[src/rtl/multdiv_sequencer.sv]
`default_nettype none
`timescale 1ns/1ps
// ============================================================================
// Module   : multdiv_sequencer
// Purpose  : 32-bit signed sequential multiplier / divider. One shift-add or
//            restoring-divide iteration per clock, 32 iterations, then a
//            one-cycle result strobe.
// Revision : 1.0 - initial release
// ============================================================================
module multdiv_sequencer (
  input  logic        clock,
  input  logic        ctrl_reset_n,
  input  logic        ctrl_MULT,
  input  logic        ctrl_DIV,
  input  logic [31:0] data_operandA,
  input  logic [31:0] data_operandB,
  output logic [31:0] data_result,
  output logic        data_exception,
  output logic        data_resultRDY
);

  typedef enum logic [1:0] {
    IDLE = 2'd0,
    RUN  = 2'd1,
    DONE = 2'd2
  } state_t;

  state_t      state;
  state_t      state_nxt;

  logic        start;
  logic [4:0]  count;
  logic        is_mult;
  logic        neg;
  logic        div_zero;
  logic        div_ovf;
  // Multiplicand (multiply) or divisor magnitude (divide).
  logic [31:0] opnd;
  // Multiply: {partial product high, multiplier shifting out}.
  // Divide:   {partial remainder, dividend shifting out / quotient in}.
  logic [63:0] acc;

  logic [31:0] mag_a;
  logic [31:0] mag_b;
  logic [32:0] mul_sum;
  logic [32:0] div_shift;
  logic        div_ge;
  logic [31:0] div_diff;
  logic [63:0] prod_s;
  logic [31:0] quot_s;
  logic [31:0] fin_result;
  logic        fin_exc;

  assign start = ctrl_MULT | ctrl_DIV;

  // 0x80000000 negates to itself, which read as unsigned is exactly 2^31.
  assign mag_a = data_operandA[31] ? (32'd0 - data_operandA) : data_operandA;
  assign mag_b = data_operandB[31] ? (32'd0 - data_operandB) : data_operandB;

  // Single iteration datapaths for both operations share the acc register.
  assign mul_sum   = {1'b0, acc[63:32]} + (acc[0] ? {1'b0, opnd} : 33'd0);
  assign div_shift = {acc[63:32], acc[31]};
  assign div_ge    = (div_shift >= {1'b0, opnd});
  // When div_ge holds the true difference is below the divisor, so 32 bits suffice.
  assign div_diff  = div_shift[31:0] - opnd;

  // Final sign correction and exception detection for the finished operation.
  always_comb begin
    prod_s     = neg ? (64'd0 - acc) : acc;
    quot_s     = neg ? (32'd0 - acc[31:0]) : acc[31:0];
    fin_result = 32'd0;
    fin_exc    = 1'b0;
    if (is_mult) begin
      fin_result = prod_s[31:0];
      fin_exc    = (prod_s[63:32] != {32{prod_s[31]}});
    end else if (div_zero) begin
      fin_result = 32'd0;
      fin_exc    = 1'b1;
    end else begin
      fin_result = quot_s;
      fin_exc    = div_ovf;
    end
  end

  // State register.
  always_ff @(posedge clock or negedge ctrl_reset_n) begin
    if (!ctrl_reset_n) begin
      state <= IDLE;
    end else begin
      state <= state_nxt;
    end
  end

  // Next-state logic; a start restarts the sequence from any state.
  always_comb begin
    state_nxt = state;
    case (state)
      IDLE:    state_nxt = IDLE;
      RUN:     if (count == 5'd31) state_nxt = DONE;
      DONE:    state_nxt = IDLE;
      default: state_nxt = IDLE;
    endcase
    if (start) begin
      state_nxt = RUN;
    end
  end

  // Operand capture, iteration datapath and registered outputs.
  always_ff @(posedge clock or negedge ctrl_reset_n) begin
    if (!ctrl_reset_n) begin
      count          <= 5'd0;
      is_mult        <= 1'b0;
      neg            <= 1'b0;
      div_zero       <= 1'b0;
      div_ovf        <= 1'b0;
      opnd           <= 32'd0;
      acc            <= 64'd0;
      data_result    <= 32'd0;
      data_exception <= 1'b0;
      data_resultRDY <= 1'b0;
    end else begin
      data_resultRDY <= 1'b0;
      if (start) begin
        count    <= 5'd0;
        is_mult  <= ctrl_MULT;
        neg      <= data_operandA[31] ^ data_operandB[31];
        div_zero <= (data_operandB == 32'd0);
        div_ovf  <= (data_operandA == 32'h8000_0000) && (data_operandB == 32'hFFFF_FFFF);
        opnd     <= ctrl_MULT ? mag_a : mag_b;
        acc      <= {32'd0, (ctrl_MULT ? mag_b : mag_a)};
      end else if (state == RUN) begin
        count <= count + 5'd1;
        if (is_mult) begin
          acc <= {mul_sum, acc[31:1]};
        end else begin
          acc <= {(div_ge ? div_diff : div_shift[31:0]), acc[30:0], div_ge};
        end
      end else if (state == DONE) begin
        data_result    <= fin_result;
        data_exception <= fin_exc;
        data_resultRDY <= 1'b1;
      end
    end
  end

endmodule
`default_nettype wire

[config.mk]
export PLATFORM = ihp-sg13g2
export DESIGN_NAME = multdiv_sequencer
export DESIGN_NICKNAME = d
export VERILOG_FILES = /design/src/rtl/multdiv_sequencer.sv
export SDC_FILE = /design/constraint.sdc
export NUM_CORES = 1
export LEC_CHECK = 0
export ABC_CLOCK_PERIOD_IN_PS = 2900
export BUFFER_PORTS_ARGS = -buffer_cell sg13g2_buf_2
export CAP_MARGIN = 40
export CORE_MARGIN = 20
export CORE_UTILIZATION = 50
export DETAILED_ROUTE_END_ITERATION = 10
export PLACE_DENSITY = 0.79
export REMOVE_ABC_BUFFERS = 1
export SKIP_CTS_REPAIR_TIMING = 1
export SLEW_MARGIN = 0
export SYNTH_ARGS = -nofsm -noshare
export SYNTH_HDL_FRONTEND = slang
export SYNTH_SLANG_ARGS = --single-unit
[constraint.sdc]
create_clock -name clock -period 2.9 [get_ports clock]
set_input_delay 0.58 -clock clock [delete_from_list [all_inputs] [get_ports clock]]
set_output_delay 0.58 -clock clock [all_outputs]
set_load 0.02 [all_outputs]
==> key figures, run 1 <==
Placed design
  • Pre-CTS setup slack: -77.9 ps
  • Routability cong.: 0.555
  • Inst Count DP: approximately 2300
  • Detailed Place HPWL: 52400 um
  • PortBufs: about 100

STA
  • Clock skew: around 7.9 ps
  • Final hold vios: 0
  • Hold_ws: 282 ps
  • Min Tclk post-route: 2820 ps
  • Number of max-fanout violations in the final report: 1
  • # setup viols final: 0
  • Min setup slack post-route: between 80 and 90 ps
  • Worst relative slew slack: 0.722
  • Actual slew at the worst max-slew pin: around 700 ps
  • Fmax: between 300 and 400 MHz
  • Fin. max-slew vios: 0
  • RSZ-0062 raised after global routing: yes
  • Period utilisation layout: 0.972

Drt
  • Routed wire length per instance: around 28 um
  • DRC violation count after routing: 0
  • Final WL: between 60000 and 70000 um
  • Via count: 16300
  • TritonRoute pass-1 iters: 5
  • Antenna-violating nets left: 0
  • Vias per inst: just under 7
  • DRT iter0 DRCs: ~1500

Pwr
  • Clock power share: 0.355
  • Sw Ratio: 0.264
  • Sw power: ~1.8 mW
  • Leak: around 1500 nW
  • Logic pwr share: 0.220
  • Power per cell area: approximately 230 nW/um2
  • Max VDD drop: 5.82 mV
  • Cell-internal power: approximately 5 mW
  • Seq pwr share: 0.425

Status
  • Failing checks: fanout limit
  • Outcome: complete, but fails checks

Logic synthesis
  • Number of distinct library cells after synthesis: 33
  • Syn Inst Count: ~2100
  • Post-synth top area cell: dfrbpq_1
  • Syn Area/Cell: about 12 um2
  • Netlist Area Pre-Place: approximately 26000 um2
  • Simple logic cell fraction of the synthesized area: 0.282
  • Largest family of logic cells by synthesized area: simple AND/OR/NAND/NOR gates
  • Primary FF master, synth: dfrbpq_1
  • Yosys top cell area share: 0.267
  • Mux cell area share after synthesis: 0.0239
  • Post-synthesis xor/xnor area fraction: 0.116
  • Complex-gate fraction of the synthesized area: 0.210
  • Yosys reg bits: 141
  • Sequential area share after synthesis: 0.267
  • Synth warnings: 1
  • Top area cells in the synthesized netlist: dfrbpq_1 (27%), o21ai_1 (9.0%), nand2_1 (8.3%)

Global routing
  • Vias in the first global route: 15100
  • First-pass GRT wire length: 102000 um
  • Overflow after GRT: 0
  • Largest net degree at the start of global routing: 17
  • Global Route Usage Sum: 0.118
  • Initial antenna violation count: 0

Layout
  • Share of cells above drive strength 1: 0.0891
  • Area occupied by multi-input gates: between 15000 and 20000 um2
  • FF+latch area: 6910 um2
  • Fin cells: 2379
  • Synthesis-to-layout area growth: 12.5%
  • Ant diodes: 0
  • Fin nets: between 2000 and 2500
  • Fin util: 0.574
  • Fillers: 2804

Hold path
  • Type of the most critical hold path: flip-flop to flip-flop
  • Hold path cells: 2

Clock network
  • CTS tree: built
  • CTS Root Cell: buf_8
  • Clock Sinks: around 140
  • Clk pin slew, worst setup/hold paths: 30 ps
  • Skew-Pair Late Insertion Delay: about 370 ps
  • Clk buf depth: 3
  • TritonCTS Buffers: 49
  • # H-tree levels: 5

Critical path
  • WP buf/inv: 1
  • Crit path arrival time: between 3000 and 4000 ps
  • Critical Path Max Stage Delay: around 250 ps
  • Critical Path Fanout Max: 6
  • Slowest cell on the critical path: or4_1
  • WP depth: 15
  • Data required, critical path: 3130 ps
  • Top delay family on crit path: simple AND/OR/NAND/NOR gates
  • Startpoint Class: flip-flop
  • Worst path cell trace: or4_1 > or4_1 > nor4_2 > nand4_1 > nor4_2 > nand4_1 > buf_4 > nand2b_2 > nand2b_1 > o21ai_1 > nor2_1 > a221oi_1 > nand4_1 > nor4_2 > a221oi_1
  • Crit. End Element: flip-flop
  • Category of the most critical setup path: flip-flop to flip-flop
  • Reg2Reg Depth: 15

Floorplanning
  • I/O pin total: 102
  • Starting density of the core: 0.510
  • Die Footprint: slightly above 70000 um2
  • # rows: between 50 and 60
  • TAP cells: 0
  • CORE AREA: just over 50000 um2
  • Die Wd: 267 um
  • Die height: between 200 and 300 um

Job
  • Max_cap viols: 0
## worst paths after layout
path                            slack [ps]       startpoint         endpoint
worst max-delay path                    80           acc[2]   data_exception
worst min-delay path                   280  data_result[30]  data_result[30]
worst max register to register          80           acc[2]   data_exception
worst min register to register         280  data_result[30]  data_result[30]
max in group asynchronous             1550     ctrl_reset_n          acc[62]
min in group asynchronous              490     ctrl_reset_n  data_result[23]
## cells in the mapped netlist (51+ instances only)
cell type  instances
a21oi_1          179
a22oi_1           51
buf_1            203
dfrbpq_1         141
inv_1             97
nand2_1          295
nand2b_1          51
nand3_1           62
nor2_1           184
nor3_1            54
o21ai_1          256
xnor2_1          143
xor2_1            64
## layer usage
| layer | wire (um) | global-route usage | part of all wire | up-vias |
|---|---|---|---|---|
| Metal5 | 252 | 0.000478 | 0.0038 | - |
| Metal4 | 6620 | 0.00883 | 0.099 | 32 |
| Metal3 | 28800 | 0.184 | 0.43 | 1079 |
| Metal2 | 30900 | 0.292 | 0.46 | 7455 |
| Metal1 | - | - | - | 7782 |
## sequential cells by signal, indices dropped and copies added (netlist names)
signal          flops
acc                64
count               5
data_exception      1
data_result        32
data_resultRDY      1
div_ovf             1
div_zero            1
is_mult             1
neg                 1
opnd               32
state               2
## kinds of logic after synthesis
family	after synthesis
buf+inv	352
simple gates	847
mux	34
xor+xnor	207
flops	141
compound gates	552
## stage by stage
step / total power, mW / instance area, um2 / TNS, ps
final: 6.81 / 29100 / 0
after global routing: 7.05 / 29100 / -278
after CTS: 6.75 / 28700 / -321
after detailed placement: 4.33 / 27100 / -399
after global placement: 4.29 / 27100 / -3.15
after floorplan: 3.80 / 23800 / -4480
## placed cells by master (no fill, tap or decap), types with 64 or more instances in the layout
| master | instances |
|---|---|
| a21oi_1 | 172 |
| buf_1 | 312 |
| buf_2 | 114 |
| dfrbpq_1 | 140 |
| inv_1 | 110 |
| nand2_1 | 295 |
| nor2_1 | 183 |
| o21ai_1 | 256 |
| xnor2_1 | 143 |
| xor2_1 | 64 |
## power groups by stage
stage               clock network (mW)  logic (mW)  registers (mW)
global placement                     0        1.38            2.91
floorplan                            0       0.851            2.95
global route                      2.51        1.63            2.91
CTS                               2.42        1.44            2.89
detailed placement                   0        1.42            2.91
finish                            2.42        1.50            2.90
## worst min-delay path, stage by stage, from the launching register on
cell and delay, ps:
dfrbpq_1 170, nand2_1 40, o21ai_1 40
## cell type report
type                    instances  share of cell area
flip-flops and latches        141               0.238
clock buffers                  49              0.0517
multi-input cells            1640               0.567
inverters                      97              0.0182
clock inverters                13             0.00243
repair buffers                439               0.124
(Power assumes the default switching activity.)
==> inputs of run 2 (changes only) <==
CORE_UTILIZATION = 24   (was 50)
PLACE_DENSITY = 0.47   (was 0.79)
TNS_END_PERCENT = 100   (was default)
==> key figures, run 2 (same netlist as run 1, synthesis figures left out) <==
Status
  • Outcome: complete, but fails checks
  • Failing checks: fanout limit

Drt
  • Via count: about 16000
  • Vias per inst: between 6 and 7
  • Metal4 wire length: 2430 um
  • Final WL: approximately 77000 um
  • Routed wire length per instance: 31.2 um
  • TritonRoute pass-1 iters: 4
  • DRC violation count after routing: 0
  • WL Metal3: approximately 36000 um
  • Antenna-violating nets left: 0
  • DRT iter0 DRCs: 829
  • WL Metal2: approximately 38000 um

Pwr
  • Tot Pwr: 7.89 mW
  • Leak: 4870 nW
  • Power per cell area: around 260 nW/um2
  • Max VDD drop: about 7 mV

Layout
  • Area occupied by multi-input gates: approximately 17000 um2
  • Most frequent cells in the layout: buf_1 (368), nand2_1 (290), o21ai_1 (256)
  • Number of flip-flops in the largest register: 64
  • Fillers: 7453
  • Most common cell after layout, fill and taps aside: buf_1
  • Share of cells above drive strength 1: 0.106
  • Biggest regs: acc: 64 flops, data_result: 32 flops, opnd: 32 flops
  • Fin nets: roughly 2500
  • Ant diodes: 0
  • FF+latch area: 6920 um2
  • Synthesis-to-layout area growth: 18.8%
  • Largest Register: acc
  • Fin util: 0.288

Job
  • Max_cap viols: 0

STA
  • Fmax: 349 MHz
  • # setup viols final: 0
  • Number of max-fanout violations in the final report: 1
  • Min Tclk post-route: 2870 ps
  • Final hold vios: 0
  • Hold_ws: 278 ps
  • Period utilisation layout: 0.988
  • Worst relative slew slack: 0.740
  • RSZ-0062 raised after global routing: yes
  • Actual slew at the worst max-slew pin: 651 ps
  • Clock skew: roughly 11 ps
  • Setup TNS: 0 ps
  • Fin. max-slew vios: 0

Global routing
  • Overflow after GRT: 0
  • Global Route Usage Sum: 0.0722
  • Largest net degree at the start of global routing: 17
  • First-pass GRT wire length: between 100000 and 150000 um
  • Initial antenna violation count: 0
  • Vias in the first global route: approximately 16000

Floorplanning
  • # rows: 86
  • Starting density of the core: 0.242
  • Die height: 368 um
  • CORE AREA: between 100000 and 150000 um2
  • Die Wd: 368 um
  • Die Footprint: approximately 140000 um2
  • I/O pin total: about 100
  • TAP cells: 0

Clock network
  • Clk buf depth: 3
  • Clock Sinks: ~140
  • Clk pin slew, worst setup/hold paths: 30 ps
  • CTS tree: built
  • TritonCTS Buffers: a little under 50
  • CTS Root Cell: buf_16
  • # H-tree levels: 5
  • Skew-Pair Late Insertion Delay: 300 ps

Critical path
  • Critical Path Fanout Max: 6
  • R2r setup slk: around 33 ps
  • Reg2Reg Depth: 21
  • Critical Path Max Stage Delay: approximately 250 ps
  • Crit. End Element: flip-flop
  • Category of the most critical setup path: flip-flop to flip-flop
  • Slowest cell on the critical path: a221oi_1
  • Worst path cell trace: nor2b_2 > a21oi_2 > o21ai_1 > nand3b_1 > a221oi_1 > buf_2 > o21ai_1 > buf_2 > buf_2 > or3_1 > and3_1 > or3_1 > a221oi_1 > buf_8 > nor3_2 > buf_8 > buf_1 > buf_1 > o21ai_1 > mux2_1 > a21oi_1
  • Startpoint Class: flip-flop
  • Top delay family on crit path: compound AO/OA/AOI/OAI gates
  • WP depth: 21
  • Data required, critical path: about 3100 ps
  • WP buf/inv: 7
  • Crit path arrival time: 3040 ps

Hold path
  • Hold path cells: 2
  • Type of the most critical hold path: flip-flop to flip-flop

Placed design
  • Routability cong.: between 0.5 and 0.6
  • PortBufs: 101
  • Detailed Place HPWL: roughly 63000 um
==> run 2: cell count changes in the layout (fill, tap and decap cells not counted), sizes merged <==
cell	previous run	this run
buf	488	571
==> run 2: metal layers <==
| layer | share of wire | global-route usage | vias to the layer above |
|---|---|---|---|
| Metal1 | - | - | 7959 |
| Metal2 | 0.50 | 0.170 | 7414 |
| Metal3 | 0.47 | 0.123 | 375 |
| Metal4 | 0.032 | 0.000899 | 7 |
| Metal5 | 0.00031 | 0 | - |
==> run 2: cell type report <==
class | count | share of cell area
multi-input combinational | 1640 | 0.539
sequential | 141 | 0.225
timing repair buffer | 522 | 0.144
clock buffer | 49 | 0.0724
inverter | 97 | 0.0173
clock inverter | 13 | 0.00230
==> run 2: final timing paths <==
path / start / to
min: data_result[7] / data_result[7]
min reg2reg: data_result[7] / data_result[7]
max: opnd[0] / acc[49]
min in group asynchronous: ctrl_reset_n / opnd[26]
max reg2reg: opnd[0] / acc[49]
max in group asynchronous: ctrl_reset_n / opnd[12]
==> run 2: worst reg2reg max path, stage by stage (launching register included) <==
cell	delay [ps]
dfrbpq_1	180
nor2b_2	130
a21oi_2	70
o21ai_1	130
nand3b_1	140
a221oi_1	220
buf_2	140
o21ai_1	70
buf_2	120
buf_2	90
or3_1	180
and3_1	100
or3_1	140
a221oi_1	250
buf_8	150
nor3_2	50
buf_8	130
buf_1	90
buf_1	70
o21ai_1	50
mux2_1	190
a21oi_1	60
==> run 2: per-stage QoR <==
step / cell area (um2) / setup slack, ps / cells
6_report: 30700 / 33.5 / 2462
5_1_grt: 30700 / -194 / 2462
4_1_cts: 30100 / -185 / 2441
3_5_place_dp: 27800 / -183 / 2379
3_3_place_gp: 27800 / -184 / 2379
2_1_floorplan: 23800 / -480 / 1878
==> run 2: where the power goes <==
part | total (mW) | internal [mW] | switching (mW)
sequential | 2.90 | 2.78 | 0.119
clock | 3.39 | 2.46 | 0.928
combinational | 1.60 | 0.650 | 0.948
==> inputs of run 3 (changes only) <==
ABC_AREA = 1   (was default)
==> key figures, run 3 <==
Drt
  • Vias per inst: roughly 5.7
  • Routed wire length per instance: roughly 27 um
  • DRT iter0 DRCs: between 600 and 700
  • WL Metal3: ~32000 um
  • Antenna-violating nets left: 0
  • Metal4 wire length: roughly 2300 um
  • WL Metal2: about 34000 um
  • Final WL: approximately 70000 um
  • TritonRoute pass-1 iters: 4
  • DRC violation count after routing: 0
  • Via count: 14700

Layout
  • Share of cells above drive strength 1: 0.124
  • Largest Register: acc
  • Ant diodes: 0
  • Synthesis-to-layout area growth: 30.8%
  • Biggest regs: acc: 64 flops, data_result: 32 flops, opnd: 32 flops
  • Most frequent cells in the layout: buf_1 (530), nand2_1 (455), inv_1 (175)
  • Design Area, Final: between 20000 and 30000 um2
  • Fillers: 6444
  • Fin util: 0.320
  • Fin nets: about 2600
  • Most common cell after layout, fill and taps aside: buf_1
  • Number of flip-flops in the largest register: between 60 and 70

Floorplanning
  • # rows: 80
  • Die Wd: about 350 um
  • Die Footprint: roughly 120000 um2
  • TAP cells: 0
  • CORE AREA: about 93000 um2
  • Die height: 348 um
  • Starting density of the core: 0.245
  • I/O pin total: 102

Pwr
  • Power per cell area: about 260 nW/um2
  • Max VDD drop: approximately 14 mV
  • Leak: slightly above 4000 nW

Clock network
  • Clk buf depth: 3
  • CTS Root Cell: buf_16
  • # H-tree levels: 5
  • Clk pin slew, worst setup/hold paths: 20 ps
  • Skew-Pair Late Insertion Delay: 300 ps
  • Clock Sinks: about 140
  • CTS tree: built
  • TritonCTS Buffers: between 40 and 50

Placed design
  • Detailed Place HPWL: ~55000 um
  • Placed instance area: between 20000 and 30000 um2
  • Pre-CTS setup slack: -1050 ps
  • PortBufs: about 100
  • Routability cong.: between 0.5 and 0.6

STA
  • Number of max-fanout violations in the final report: 1
  • Setup TNS: -20410 ps
  • Min setup slack post-route: -867 ps
  • Fmax: approximately 270 MHz
  • Final hold vios: 0
  • # setup viols final: 54
  • Fin. max-slew vios: 0
  • Clock skew: 7.98 ps
  • Period utilisation layout: 1.30
  • Min Tclk post-route: approximately 3800 ps
  • Worst relative slew slack: 0.872
  • RSZ-0062 raised after global routing: yes
  • Actual slew at the worst max-slew pin: between 300 and 400 ps
  • Hold_ws: around 290 ps

Global routing
  • Overflow after GRT: 0
  • Initial antenna violation count: 0
  • Metal3 GRT Util: 0.128
  • GRT Metal4 Usage: 0
  • Largest net degree at the start of global routing: 17
  • First-pass GRT wire length: a little over 100000 um
  • Global Route Usage Sum: 0.0719
  • Metal2 GRT Util: 0.163
  • Top Usage Layer GRT: Metal2
  • Vias in the first global route: 14700

Logic synthesis
  • Synth warnings: 1
  • Syn Area/Cell: ~11 um2
  • Primary FF master, synth: dfrbpq_1
  • Netlist Area Pre-Place: around 23000 um2
  • Top area cells in the synthesized netlist: dfrbpq_1 (30%), nand2_1 (16%), xnor2_1 (6.9%)
  • Synth top cells by count: nand2_1 (500), nor2_1 (185), inv_1 (183), o21ai_1 (147), buf_1 (144)
  • Syn Inst Count: ~2000
  • Number of distinct library cells after synthesis: 31
  • Yosys reg bits: around 140
  • Sequential area share after synthesis: 0.303
  • Post-synth top area cell: dfrbpq_1
  • Most common cell in the synthesized netlist: nand2_1
  • Yosys top cell area share: 0.303

Critical path
  • Critical Path Max Stage Delay: 190 ps
  • Top delay family on crit path: simple AND/OR/NAND/NOR gates
  • Cell mode on critical path: nand2_2
  • Category of the most critical setup path: flip-flop to flip-flop
  • Crit. End Element: flip-flop
  • Data required, critical path: a little over 3000 ps
  • Slowest cell on the critical path: dfrbpq_2
  • Startpoint Class: flip-flop
  • WP buf/inv: 4
  • Crit path arrival time: about 4000 ps
  • Critical Path Fanout Max: 5

Status
  • Failing checks: fanout limit, setup timing
  • Outcome: complete, but fails checks

Hold path
  • Type of the most critical hold path: flip-flop to flip-flop

Job
  • Max_cap viols: 0
==> run 3: cell count changes in the layout (fill, tap and decap cells not counted), sizes merged, moves of 39 or more <==
cell,before,now
a221oi,45,5
buf,571,713
nand3,62,132
inv,110,196
nand2,295,510
o21ai,256,147
a21oi,179,140
==> run 3: tightest hold or removal path: stages, from the launching register on <==
cell	delay, ps
dfrbpq_1	170
nand2_1	40
o21ai_1	40
==> run 3: logic make-up (layout without fill, tap and decap cells) <==
| logic type | Yosys count | after routing | synth area share |
|---|---|---|---|
| buf+inv | 332 | 909 | 0.0925 |
| compound gates | 364 | 364 | 0.152 |
| simple gates | 1026 | 1026 | 0.362 |
| flops | 141 | 141 | 0.303 |
| xor+xnor | 141 | 141 | 0.0899 |
==> run 3: area by class of cell <==
cell class                 instances  area (um2)  share of cell area
clock inverter                    13        70.8             0.00237
clock buffer                      49        2220              0.0746
sequential                       141        6910               0.232
inverter                         183        1060              0.0356
multi-input combinational       1531       14100               0.473
timing repair buffer             664        5420               0.182
==> run 3: metal layers <==
layer | part of all wire | vias up
Metal5 | 0.00050 | -
Metal4 | 0.034 | 4
Metal3 | 0.47 | 340
Metal2 | 0.49 | 6657
Metal1 | - | 7733
==> run 3: power by group <==
| group | internal (mW) | total (mW) | switching, mW |
|---|---|---|---|
| clock | 2.46 | 3.37 | 0.910 |
| combinational | 0.621 | 1.53 | 0.904 |
| sequential | 2.83 | 2.94 | 0.109 |
==> run 3: worst paths after layout <==
path	from	end	slack, ps	cells after the start
max	acc[0]	data_exception	-870	36
min	data_result[25]	data_result[25]	290	2
max reg2reg	acc[0]	data_exception	-870	36
min reg2reg	data_result[25]	data_result[25]	290	2
max in group asynchronous	ctrl_reset_n	acc[33]	1510	4
min in group asynchronous	ctrl_reset_n	acc[20]	590	1
==> run 3: through the flow <==
| step | std cells | power [mW] |
|---|---|---|
| after floorplan | 1855 | 3.75 |
| after global placement | 2441 | 4.36 |
| after detailed placement | 2441 | 4.37 |
| after CTS | 2503 | 7.77 |
| after global routing | 2581 | 8.16 |
| final | 2581 | 7.84 |
